[src/rtl/fwd_pkg.sv]
// Shared types for the forwarding / load-use hazard controller.
// Entries carry rd zero-extended to MAX_REG_BITS so one struct serves every REG_BITS.
package fwd_pkg;

  localparam int DEF_REG_BITS = 5;
  localparam int MAX_REG_BITS = 8;

  typedef struct packed {
    logic                    valid;
    logic [MAX_REG_BITS-1:0] rd;
    logic                    regwrite;
    logic                    is_load;
  } entry_t;

  function automatic int fwd_selw(input int depth);
    return $clog2(depth + 1);
  endfunction

endpackage

[src/rtl/fwd_hazard_ctrl_if.sv]
// ID-stage request / hazard-response bundle between the pipeline and fwd_hazard_ctrl.
interface fwd_hazard_ctrl_if
  import fwd_pkg::*;
#(
  parameter int REG_BITS = DEF_REG_BITS,
  parameter int NUM_SRC  = 2,
  parameter int DEPTH    = 2
);
  localparam int SELW = fwd_selw(DEPTH);

  logic                         id_valid;
  logic [NUM_SRC*REG_BITS-1:0]  id_rs;
  logic [NUM_SRC-1:0]           id_rs_used;
  logic [REG_BITS-1:0]          id_rd;
  logic                         id_regwrite;
  logic                         id_is_load;
  logic                         flush;
  logic                         stall;
  logic [NUM_SRC*SELW-1:0]      fwd_sel;
  logic [15:0]                  stall_count;

  modport master (
    output id_valid, id_rs, id_rs_used, id_rd, id_regwrite, id_is_load, flush,
    input  stall, fwd_sel, stall_count
  );

  modport slave (
    input  id_valid, id_rs, id_rs_used, id_rd, id_regwrite, id_is_load, flush,
    output stall, fwd_sel, stall_count
  );

endinterface

[src/rtl/fwd_match.sv]
// Per-source priority match: youngest in-flight writer of rs wins.
module fwd_match
  import fwd_pkg::*;
#(
  parameter int DEPTH = 2,
  parameter int SELW  = 2
) (
  input  entry_t [DEPTH-1:0]      ents,
  input  logic [MAX_REG_BITS-1:0] rs,
  input  logic                    used,
  output logic [SELW-1:0]         sel,
  output logic                    is_load
);

  // Scan oldest to youngest so the lowest index overwrites any older hit.
  always_comb begin
    sel     = '0;
    is_load = 1'b0;
    for (int j = DEPTH - 1; j >= 0; j--) begin
      if (used && ents[j].valid && ents[j].regwrite &&
          ents[j].rd != '0 && ents[j].rd == rs) begin
        sel     = SELW'(j + 1);
        is_load = ents[j].is_load;
      end
    end
  end

endmodule

[src/rtl/fwd_hazard_ctrl.sv]
// Forwarding select and load-use stall generation for an in-order pipeline.
// e[0] mirrors EX, e[k] mirrors forwarding stage k; e[DEPTH] is the write-back stage.
module fwd_hazard_ctrl
  import fwd_pkg::*;
#(
  parameter int REG_BITS         = DEF_REG_BITS,
  parameter int NUM_SRC          = 2,
  parameter int DEPTH            = 2,
  parameter int LOAD_READY_STAGE = 2
) (
  input  logic             clk,
  input  logic             reset,
  fwd_hazard_ctrl_if.slave bus
);

  localparam int SELW = fwd_selw(DEPTH);

  entry_t [DEPTH:0]                e;
  entry_t                          id_ent;
  logic [NUM_SRC-1:0][SELW-1:0]    sel;
  logic [NUM_SRC-1:0][SELW-1:0]    fwd_sel_q;
  logic [NUM_SRC-1:0]              src_load;
  logic [NUM_SRC-1:0]              src_haz;
  logic [15:0]                     stall_count_q;
  logic                            hazard;
  logic                            stall;
  logic                            load;

  for (genvar s = 0; s < NUM_SRC; s++) begin : g_src
    logic [MAX_REG_BITS-1:0] rs_ext;
    assign rs_ext = MAX_REG_BITS'(bus.id_rs[s*REG_BITS +: REG_BITS]);

    fwd_match #(.DEPTH(DEPTH), .SELW(SELW)) u_match (
      .ents    (e[DEPTH-1:0]),
      .rs      (rs_ext),
      .used    (bus.id_rs_used[s]),
      .sel     (sel[s]),
      .is_load (src_load[s])
    );

    // Load data not yet available at the stage it currently occupies.
    assign src_haz[s] = src_load[s] && (int'(sel[s]) < LOAD_READY_STAGE);
  end

  assign hazard = |src_haz;
  assign stall  = bus.id_valid && hazard && !bus.flush;
  assign load   = bus.id_valid && !stall && !bus.flush;

  always_comb begin
    id_ent          = '0;
    id_ent.valid    = 1'b1;
    id_ent.rd       = MAX_REG_BITS'(bus.id_rd);
    id_ent.regwrite = bus.id_regwrite;
    id_ent.is_load  = bus.id_is_load;
  end

  always_ff @(posedge clk) begin
    if (reset) begin
      e             <= '0;
      fwd_sel_q     <= '0;
      stall_count_q <= '0;
    end else begin
      for (int k = 1; k <= DEPTH; k++) e[k] <= e[k-1];
      e[0]      <= load ? id_ent : '0;
      fwd_sel_q <= load ? sel : '0;
      if (stall && stall_count_q != 16'hFFFF)
        stall_count_q <= stall_count_q + 16'd1;
    end
  end

  assign bus.stall       = stall;
  assign bus.fwd_sel     = fwd_sel_q;
  assign bus.stall_count = stall_count_q;

endmodule

[src/flat_wrapper.sv]
// flat-port wrapper written by rule: the top's interface ports become plain ports
module fwd_hazard_ctrl_flat import fwd_pkg::*;
#(
  parameter int REG_BITS         = DEF_REG_BITS,
  parameter int NUM_SRC          = 2,
  parameter int DEPTH            = 2,
  parameter int LOAD_READY_STAGE = 2
)
  (clk, reset, bus_id_valid, bus_id_rs, bus_id_rs_used, bus_id_rd, bus_id_regwrite, bus_id_is_load, bus_flush, bus_stall, bus_fwd_sel, bus_stall_count);
  fwd_hazard_ctrl_if #(.REG_BITS(REG_BITS), .NUM_SRC(NUM_SRC), .DEPTH(DEPTH)) bus_i ();
  input  logic clk;
  input  logic reset;
  input wire logic [$bits(bus_i.id_valid)-1:0] bus_id_valid;
  input wire logic [$bits(bus_i.id_rs)-1:0] bus_id_rs;
  input wire logic [$bits(bus_i.id_rs_used)-1:0] bus_id_rs_used;
  input wire logic [$bits(bus_i.id_rd)-1:0] bus_id_rd;
  input wire logic [$bits(bus_i.id_regwrite)-1:0] bus_id_regwrite;
  input wire logic [$bits(bus_i.id_is_load)-1:0] bus_id_is_load;
  input wire logic [$bits(bus_i.flush)-1:0] bus_flush;
  output wire logic [$bits(bus_i.stall)-1:0] bus_stall;
  output wire logic [$bits(bus_i.fwd_sel)-1:0] bus_fwd_sel;
  output wire logic [$bits(bus_i.stall_count)-1:0] bus_stall_count;
  assign bus_i.id_valid = bus_id_valid;
  assign bus_i.id_rs = bus_id_rs;
  assign bus_i.id_rs_used = bus_id_rs_used;
  assign bus_i.id_rd = bus_id_rd;
  assign bus_i.id_regwrite = bus_id_regwrite;
  assign bus_i.id_is_load = bus_id_is_load;
  assign bus_i.flush = bus_flush;
  assign bus_stall = bus_i.stall;
  assign bus_fwd_sel = bus_i.fwd_sel;
  assign bus_stall_count = bus_i.stall_count;
  fwd_hazard_ctrl #(.REG_BITS(REG_BITS), .NUM_SRC(NUM_SRC), .DEPTH(DEPTH), .LOAD_READY_STAGE(LOAD_READY_STAGE)) u_core (.clk(clk), .reset(reset), .bus(bus_i));
endmodule
[config.mk]
export PLATFORM = ihp-sg13g2
export DESIGN_NAME = fwd_hazard_ctrl_flat
export DESIGN_NICKNAME = d
export VERILOG_FILES = /design/src/rtl/fwd_pkg.sv /design/src/rtl/fwd_hazard_ctrl_if.sv /design/src/rtl/fwd_match.sv /design/src/rtl/fwd_hazard_ctrl.sv /design/src/flat_wrapper.sv
export SDC_FILE = /design/constraint.sdc
export NUM_CORES = 1
export LEC_CHECK = 0
export BUFFER_PORTS_ARGS = -buffer_cell sg13g2_buf_2
export CORE_MARGIN = 20
export CORE_UTILIZATION = 40
export CTS_CLUSTER_DIAMETER = 50
export DETAILED_ROUTE_END_ITERATION = 8
export SYNTH_ARGS = -nofsm -noshare
export SYNTH_HDL_FRONTEND = slang
export SYNTH_SLANG_ARGS = --single-unit
[constraint.sdc]
create_clock -name clk -period 1.5 [get_ports clk]
set_input_delay 0.225 -clock clk [delete_from_list [all_inputs] [get_ports clk]]
set_output_delay 0.225 -clock clk [all_outputs]
set_load 0.01 [all_outputs]
==> impl_results.md, run 1 <==
* Status: finished, final reports clean
* Crit path kind: reg2out
* CP max FO at 5
* Via/cell ratio at 5.00
* Antenna Nets Post-Route at 0
* Total congestion overflow at 0
* Hold slack at 0.142 ns
* Die area at 0.0177 mm^2
* Global-route wire length before repair at 10,000 um
* Endpoints failing setup at 0
* Worst path bufs/invs at 2
* Synthesized flop and latch total at 35
* Maximum root-to-sink buffer count at 2
* Number of global-route vias before repair at 1,661
* Maximum vdd drop at 2.89 mV
* XOR/XNOR Fraction of Synth Area at 8.36%
* Complex-gate fraction of the synthesized area at 2.56%
* Drc violations at 0
* Pleak at 242 nW
* Inserted Clock Buffers at 9
* Sequential fraction of the synthesis area at 49.4%
* Num ports at 44
* Top sig layer: Metal4
* RSZ-0062 raised after global routing: no
* Share of post-route cells with drive strength above 1 at 20.3%
* Tmin final at 1.41 ns
* Initial Util at 43.1%
* Pwr Density at 416 mW/mm^2
* Max stage delay cell, worst path: dfrbpq_2
* WL/cell at 20.7 um
* Number of failing hold endpoints at the final stage at 0
* Gr usage total at 5.30%
* Tcrit/Tclk final at 94.3%
* Metal3 wire length at 2710 um
* Crit path max-delay family: simple AND/OR/NAND/NOR gates
* Initial antenna violation count at 0
* Tap cells at 0
* Worst-skew pair later-pin latency at around 0.23 ns
* Setup crit start kind: flip-flop
* H-tree levels at 3
* First DRT Iteration DRCs at 51
* Crit path required time at roughly 1.3 ns
* Port Buffer Count at 43
* Die height at about 130 um
* Diode count at 0
* F_max at between 0.7 and 0.8 GHz
* Max Cap Violations at 0
* Yosys top cell by area: dfrbpq_1
* # rows at 23
* WL Metal2 at 3690 um
* CTS Hold Buffers Added at 0
* Nature of the critical path endpoint: output pin
* TritonCTS clock tree: built
* Synthesized area per cell at 16.7 um^2
* Most used cell, CP: buf_2
* Slew Limit Fails at 0
* Root Buffer: buf_4
* Post-synth top area share at 49.4%
* Nets at approximately 330
* Most common cell after layout, fill and taps aside: buf_2
* WP data arrival at 1.19 ns
* Area delta synth->final at 26.5%
* DR vias at 1,555
* Worst path cell trace: xor2_1 -> nor4_2 -> a22oi_1 -> buf_2 -> nor2_1 -> buf_2
* Mapped cell area at 0.00347 mm^2
* Setup TNS Final at 0 ns
* Max-fanout violation count at 0
* Final WL at 6430 um
* Crit-path max cell delay at ~0.22 ns
* Most frequent cells in the layout: 46 x buf_2, 35 x tiehi, 32 x dfrbpq_1, 24 x inv_1, 23 x nor2_1
* DR pass1 iterations at 4
* Synthesis Warnings at 1
* Mapped Cells at 208
* Largest family of logic cells by synthesized area: simple AND/OR/NAND/NOR gates
* DIE WIDTH at roughly 130 um
* Routability Congestion at between 0.4 and 0.5
* Rel. slew slack at 90.5%
* Post-synth top flop: dfrbpq_1
* Simple-gate portion of the synthesized area at 28.2%
* Synth cell types at 28
* Core Box Area at 0.00805 mm^2
* Slew @ Worst Pin at 0.237 ns
* Area contributors post-synth: dfrbpq_1 49%, mux2_1 6.8%, xor2_1 6.7%, nor4_1 5.0%, nor2_1 4.8%
* Routed length on Metal4 at approximately 24 um
* Final setup skew at 0.00519 ns
* Largest net degree at the start of global routing at 9
* Post-synthesis mux area share at 6.79%
* Min-Delay Path Class: in2reg
* Sink Count at 35
* Post-detail-place hpwl at 5040 um
* Clock transition at the registers of the reported paths at ~0.04 ns
[power by group]
group	total (mW)	switching (mW)	internal, mW
Clock	0.457	0.227	0.229
Combinational	0.0916	0.0498	0.0418
Sequential	1.28	0.00624	1.27
Total	1.83	0.283	1.54
[worst min-delay path: stages]
cell and delay (ns):
buf_2 0.06, inv_1 0.03, nor3_1 0.03
[worst paths after layout]
check	startpoint	endpoint	slack (ns)	depth (start not counted)
max	u_core.e[3]	bus_stall	0.09	6
max reg2reg	u_core.e[3]	u_core.bus.stall_count[7]	0.13	8
min reg2reg	u_core.e[10]	u_core.e[21]	0.28	1
min	bus_id_rd[4]	u_core.e[6]	0.14	3
[cell type report]
| cell class | count | area, um^2 |
|---|---|---|
| Clock inverter | 5 | 27.2 |
| Multi-Input combinational cell | 146 | 1630 |
| Inverter | 19 | 103 |
| Clock buffer | 9 | 131 |
| Tie cell | 35 | 254 |
| Sequential cell | 35 | 1720 |
| Timing Repair Buffer | 62 | 533 |
| Fill cell | 475 | 3660 |
[sequential cells by signal (all words and copies together) (netlist names)]
register                flops
u_core.bus.fwd_sel          4
u_core.bus.stall_count     16
u_core.e                   15
[repair_timing]
item / in CTS / in global routing
gates cloned: 0 / 0
resized for setup: 2 / 5
pin swaps: 0 / 3
setup buffers: 0 / 3
endpoints found under the setup margin: 1 / 1
endpoints found under the hold margin: 0 / 0
[synth_stat cells, types with 2 or more instances]
master and count:
o21ai_1 2, nor2_1 23, buf_2 2, buf_1 5, and4_1 3, inv_1 19
xnor2_1 4, or3_1 2, nand3b_1 2, nand4_1 4, nor3_1 13, nand2_1 9
xor2_1 16, nand3_1 7, a21oi_1 2, and2_1 5, nor4_1 16, mux2_1 13
dfrbpq_1 35, nor2b_1 18
[routing by layer]
layer / vias up / GRT usage [%]
Metal5: - / 0
Metal4: 0 / 0
Metal3: 6 / 7.82
Metal2: 648 / 14.2
Metal1: 901 / -
[logic make-up (layout without fill, tap and decap cells)]
| group | count (synthesis) | in the layout |
|---|---|---|
| buffers and inverters | 26 | 95 |
| muxes | 13 | 13 |
| and+or+nand+nor | 105 | 105 |
| xor gates and xnor gates | 20 | 20 |
| DFF | 35 | 35 |
| other | 1 | 35 |
| AOI/OAI and AO/OA | 8 | 8 |
[stage by stage]
stage	setup slack [ns]	instances	utilization (%)	area, um^2	total power [mW]
2_1_floorplan	0.209	242	-	3720	1.34
3_3_place_gp	0.0418	294	51.8	4170	1.38
3_5_place_dp	0.0321	294	51.8	4170	1.38
4_1_cts	0.00566	308	54.1	4350	1.84
5_1_grt	0.00608	311	54.6	4390	1.89
6_report	0.0858	311	54.6	4390	1.83
Note: power is estimated with default switching activity, not from simulation.
==> run 2: changes to the inputs <==
--- a/config.mk
+++ b/config.mk
@@ -12,4 +12,5 @@
 export DETAILED_ROUTE_END_ITERATION = 8
 export SYNTH_ARGS = -nofsm -noshare
 export SYNTH_HDL_FRONTEND = slang
+export SYNTH_HIERARCHICAL = 1
 export SYNTH_SLANG_ARGS = --single-unit
==> impl_results.md, run 2 <==
* Status: finished, violations left
* Failing checks: negative setup slack
* Nets at 421
* Post-detail-place hpwl at between 5000 and 6000 um
* # fillers at 500
* Slew Limit Fails at 0
* Synthesized area per cell at between 15 and 20 um^2
* Crit Reg-Reg Endpoint: u_core/bus.stall_count[14]
* Pre-CTS setup slack at -0.231 ns
* Max Cap Violations at 0
* DIE WIDTH at 137 um
* CTS Hold Buffers Added at 0
* H-tree levels at 3
* Initial antenna violation count at 0
* Via/cell ratio at a little under 5
* Endpoints failing setup at 17
* Top-count cell post-synth: dfrbpq_1
* Die height at 137 um
* Total Power at 1.89 mW
* Final setup skew at ~0.0051 ns
* Pleak at 249 nW
* Gr usage total at 5.81%
* Num ports at 44
* Pwr Density at roughly 340 mW/mm^2
* Global-route wire length before repair at 12,300 um
* Antenna Nets Post-Route at 0
* Final WL at 7790 um
* Tap cells at 0
* Yosys top cell by area: dfrbpq_1
* Setup TNS Final at -2.79 ns
* Worst path bufs/invs at 5
* Mapped cell area at approximately 0.0038 mm^2
* WP data arrival at 1.80 ns
* Maximum root-to-sink buffer count at 2
* Synth cell types at 24
* Number of global-route vias before repair at 1,985
* RSZ-0062 raised after global routing: yes
* First DRT Iteration DRCs at just under 90
* Tcrit/Tclk final at 115%
* Area contributors post-synth: dfrbpq_1 47%, xnor2_1 12%, and2_1 5.3%, nand4_1 4.6%, nor4_1 4.0%
* CP max FO at 7
* Maximum vdd drop at roughly 5.0 mV
* Worst R2R Setup Slack at -0.23 ns
* # rows at 25
* Root Buffer: buf_4
* Core Box Area at 0.00916 mm^2
* Min-Delay Path Class: in2reg
* WL/cell at just under 20 um
* Worst-skew pair later-pin latency at 0.22 ns
* Routed length on Metal4 at ~140 um
* CP endpoint: u_core/bus.stall_count[14]
* Most frequent cells in the layout: 50 x buf_2, 40 x tielo, 36 x tiehi, 35 x buf_1, 30 x xnor2_1
* Max-fanout violation count at 0
* Metal3 wire length at 3140 um
* Worst path cell trace: xnor2_1 -> nand4_1 -> nor4_2 -> buf_2 -> nor2b_2 -> nand2b_1 -> a21o_2 -> inv_4 -> buf_2 -> buf_8 -> buf_16 -> nand3_1 -> a221oi_1
* RR Startpoint: u_core/e[6]
* Total congestion overflow at 0
* Initial Util at 41.3%
* Final worst setup slack at -0.226 ns
* Most used cell, CP: buf_2
* Clock transition at the registers of the reported paths at 0.04 ns
* Nature of the critical path endpoint: flip-flop
* Drc violations at 0
* Commonest cells post-synth: 36 x dfrbpq_1, 30 x xnor2_1, 22 x and2_1
* Die area at 0.0188 mm^2
* Rel. slew slack at a little over four fifths
* TritonCTS clock tree: built
* Diode count at 0
* Crit path kind: reg2reg
* Port Buffer Count at 43
* Setup crit start kind: flip-flop
* DR vias at 1,921
* Most common cell after layout, fill and taps aside: buf_2
* Post-synth top area share at 46.6%
* Mapped Cells at around 230
* F_max at 0.579 GHz
* WL Metal2 at 4520 um
* Crit path required time at 1.57 ns
* Number of failing hold endpoints at the final stage at 0
* Synthesis Warnings at 6
* Sink Count at 36
* Area delta synth->final at 47.3%
* Crit path max-delay family: simple AND/OR/NAND/NOR gates
* Largest net degree at the start of global routing at 9
* Inserted Clock Buffers at 9
* Crit-path max cell delay at 0.21 ns
* CP Depth at 13
* Sequential fraction of the synthesis area at 46.6%
* DR pass1 iterations at 4
* Routability Congestion at 0.491
* Max stage delay cell, worst path: dfrbpq_2
* Share of post-route cells with drive strength above 1 at 25.3%
* Tmin final at 1.73 ns
* Launch point of the critical path: u_core/e[6]
* Post-synth top flop: dfrbpq_1
* Worst Reg-to-Reg Cells at 13
* Synthesized flop and latch total at 36
* Slew @ Worst Pin at 0.414 ns
## run 2: metrics by stage
step / area, um^2 / std cells / hold WS, ns / util [%]
after floorplan: 4360 / 300 / 0.267 / -
after global placement: 4950 / 370 / 0.280 / 54.0
after detailed placement: 4950 / 370 / 0.279 / 54.0
after CTS: 5390 / 397 / 0.143 / 58.8
after global routing: 5570 / 400 / 0.130 / 60.8
final: 5570 / 400 / 0.154 / 60.8
## run 2: what timing repair did
action,4_1_cts,5_1_grt
setup buffers,20,4
gates resized for setup,26,18
pin swaps,22,24
setup endpoints to repair,29,29
## run 2: cell type report
class,count,area [um^2],area share (%)
Tie cell,76,552,9.90
Clock inverter,4,21.8,0.391
Multi-Input combinational cell,170,2060,37.0
Sequential cell,36,1780,31.9
Timing Repair Buffer,93,962,17.3
Inverter,12,70.8,1.27
Clock buffer,9,131,2.34
## run 2: layer usage
metal	GRT usage (%)	vias to the layer above	share of wire (%)
Metal5	0	-	0
Metal4	0	0	1.8
Metal3	8.68	28	40
Metal2	15.4	796	58
Metal1	-	1097	-
## run 2: worst min-delay path by stage
stage | from | end | slack, ns | cells after the start
after floorplan | u_core/e[1] | u_core/e[12] | 0.27 | 1
after global placement | u_core/e[10] | u_core/e[21] | 0.28 | 1
after detailed placement | u_core/e[10] | u_core/e[21] | 0.28 | 1
after CTS | bus_id_rd[1] | u_core/e[3] | 0.14 | 2
after global routing | bus_id_rd[4] | u_core/e[6] | 0.13 | 2
final | bus_id_rd[1] | u_core/e[3] | 0.15 | 2
## run 2: cells by family after synthesis
family	after synthesis	synth area share, %
multiplexers	7	3.36
AO/OA/AOI/OAI	11	3.74
XOR/XNOR	30	11.5
flip-flops	36	46.6
buffers and inverters	18	2.97
other	2	0.384
AND/OR/NAND/NOR	122	31.4
## run 2: where the power goes
group          internal (mW)  switching, mW  total, mW
clock                  0.228          0.223      0.451
sequential              1.31        0.00603       1.32
combinational         0.0574         0.0663      0.124
total                   1.59          0.296       1.89
==> run 3: changes to the inputs <==
--- a/config.mk
+++ b/config.mk
@@ -5,6 +5,7 @@
 export SDC_FILE = /design/constraint.sdc
 export NUM_CORES = 1
 export LEC_CHECK = 0
+export ABC_AREA = 1
 export BUFFER_PORTS_ARGS = -buffer_cell sg13g2_buf_2
 export CORE_MARGIN = 20
 export CORE_UTILIZATION = 40
==> impl_results.md, run 3 <==
* Post-detail-place hpwl at 6450 um
* Worst Reg-to-Reg Cells at 22
* Rel. slew slack at 93.3%
* RSZ-0062 raised after global routing: yes
* Die height at 143 um
* Crit path max-delay family: simple AND/OR/NAND/NOR gates
* WL/cell at 15.9 um
* Antenna Nets Post-Route at 0
* Most used cell, CP: nand2_2
* Largest net degree at the start of global routing at 9
* Crit path required time at 1.61 ns
* # rows at 26
* WP data arrival at 1.92 ns
* Synthesized area per cell at 13.2 um^2
* Max Cap Violations at 0
* Post-synth top flop: dfrbpq_1
* Commonest cells post-synth: 57 x nand2_1, 42 x nor2_1, 36 x dfrbpq_1
* Sequential fraction of the synthesis area at 41.6%
* TritonCTS clock tree: built
* Hold path cells at 2
* Routing usage on Metal3 at approximately 8.5%
* Number of failing hold endpoints at the final stage at 0
* Failing checks: negative setup slack
* Pwr Density at 326 mW/mm^2
* Maximum root-to-sink buffer count at 2
* Tap cells at 0
* Final core utilization at 59.2%
* Share of post-route cells with drive strength above 1 at 26.6%
* First DRT Iteration DRCs at 98
* GR Util Metal2 at 15.6%
* Final WL at between 8000 and 9000 um
* Min-Delay Endpoint: u_core/e[5]
* Worst R2R Setup Slack at -0.30 ns
* Global-route wire length before repair at 13,100 um
* Pleak at 275 nW
* H-tree levels at 3
* CP max FO at 6
* Mapped Cells at 320
* Num ports at 44
* Drc violations at 0
* Status: finished, violations left
* DR vias at 2,204
* Mapped cell area at 0.00423 mm^2
* Max-fanout violation count at 0
* Min-Delay Path Class: in2reg
* Crit path kind: reg2reg
* Crit Reg-Reg Endpoint: u_core/bus.stall_count[13]
* F_max at 0.554 GHz
* Final worst setup slack at -0.304 ns
* Top-count cell post-synth: nand2_1
* Slew Limit Fails at 0
* Multi-input gate area at 0.00211 mm^2
* Tcrit/Tclk final at 120%
* Routing usage on Metal4 at 0%
* Core Box Area at about 0.01 mm^2
* Port Buffer Count at 43
* DIE WIDTH at ~140 um
* Yosys top cell by area: dfrbpq_1
* Gr usage total at 5.82%
* Tmin final at 1.80 ns
* Worst-skew pair later-pin latency at 0.23 ns
* Initial antenna violation count at 0
* Initial Util at approximately two fifths
* Synth cell types at 28
* Routability Congestion at 0.511
* Post-synth top area share at 41.6%
* Endpoints failing setup at 28
* Total congestion overflow at 0
* DR pass1 iterations at 4
* Root Buffer: buf_4
* Area delta synth->final at 41.2%
* Most common cell after layout, fill and taps aside: nand2_1
* Die area at 0.0204 mm^2
* Most frequent cells in the layout: 51 x nand2_1, 49 x buf_2, 47 x buf_1, 46 x tielo, 36 x tiehi
* Inserted Clock Buffers at 9
* Maximum vdd drop at 10.4 mV
* Worst path bufs/invs at 9
* Clock transition at the registers of the reported paths at 0.04 ns
* # fillers at 618
* Nets at 531
* Area contributors post-synth: dfrbpq_1 42%, nand2_1 9.8%, nor2_1 7.2%, nand3_1 4.9%, nor2b_1 4.7%
* Total Power at 1.95 mW
* Layer with the highest usage: Metal2
* Worst Hold Launch: bus_id_rd[3]
* Diode count at 0
* CTS Hold Buffers Added at 0
* Synthesized flop and latch total at 36
* Synthesis Warnings at 6
* Setup crit start kind: flip-flop
* Worst path cell trace: buf_2 -> nand2_2 -> nand2_2 -> nor2_2 -> nand2_2 -> nor2b_2 -> nand3_1 -> buf_1 -> inv_2 -> nand2_2 -> nand2_2 -> a22oi_1 -> inv_1 -> nand3_1 -> buf_4 -> inv_4 -> buf_1 -> buf_8 -> nand2_2 -> buf_1 -> nor2_1 -> nor3_1
* Sink Count at 36
* Via/cell ratio at 4.30
* Register Area at 0.00177 mm^2
* Number of global-route vias before repair at ~2,200
* Crit-path max cell delay at 0.24 ns
* CP Depth at 22
* Max stage delay cell, worst path: dfrbpq_2
* RR Startpoint: u_core/e[4]
* Final setup skew at 0.00980 ns
* Nature of the critical path endpoint: flip-flop
* Slew @ Worst Pin at 0.168 ns
==> run 3: how the worst max path moves through the flow <==
stage	from	slack, ns	end
CTS	u_core/e[4]	-0.27	bus_stall
global route	u_core/e[4]	-0.44	u_core/bus.stall_count[4]
global placement	bus_id_rs[2]	-0.21	u_core/bus.stall_count[14]
finish	u_core/e[4]	-0.30	u_core/bus.stall_count[13]
floorplan	u_core/e[4]	0.007	u_core/bus.stall_count[13]
detailed placement	bus_id_rs[2]	-0.24	u_core/bus.stall_count[14]
==> run 3: area by class of cell <==
| cell class | instances | share of cell area, % |
|---|---|---|
| Multi-Input combinational cell | 224 | 35.4 |
| Sequential cell | 36 | 29.6 |
| Timing Repair Buffer | 103 | 16.5 |
| Tie cell | 82 | 9.95 |
| Inverter | 52 | 5.83 |
| Clock buffer | 11 | 2.43 |
| Clock inverter | 4 | 0.364 |
==> run 3: what timing repair did <==
action	in CTS	in global routing
setup buffers	24	9
gates resized for setup	12	26
pin swaps	11	11
setup endpoints to repair	17	29
==> run 3: stage by stage <==
stage	cell area (um^2)	setup WS [ns]	cells	TNS, ns	hold slack, ns
after floorplan	4840	0.00696	400	0	0.267
after global placement	5460	-0.208	476	-2.79	0.275
after detailed placement	5460	-0.244	476	-3.35	0.275
after CTS	5860	-0.272	515	-5.94	0.128
after global routing	5980	-0.439	512	-8.78	0.116
final	5980	-0.304	512	-4.98	0.144
==> run 3: logic make-up (layout without fill, tap and decap cells) <==
kind of cell | after synthesis | after routing | share of synthesized area [%]
DFF | 36 | 36 | 41.6
AOI/OAI and AO/OA | 22 | 22 | 4.97
other | 2 | 82 | 0.343
xor gates and xnor gates | 15 | 15 | 5.14
and+or+nand+nor | 187 | 187 | 37.8
buffers and inverters | 58 | 170 | 10.1
==> run 3: per-layer routing <==
layer	vias up	wire length (um)
Metal5	-	0
Metal4	0	126
Metal3	24	3200
Metal2	862	4840
Metal1	1318	-
==> run 3: power breakdown <==
group	internal (mW)	total, mW	switching [mW]
Combinational	0.0654	0.147	0.0817
Clock	0.243	0.486	0.243
Sequential	1.31	1.31	0.00725
Total	1.62	1.95	0.332
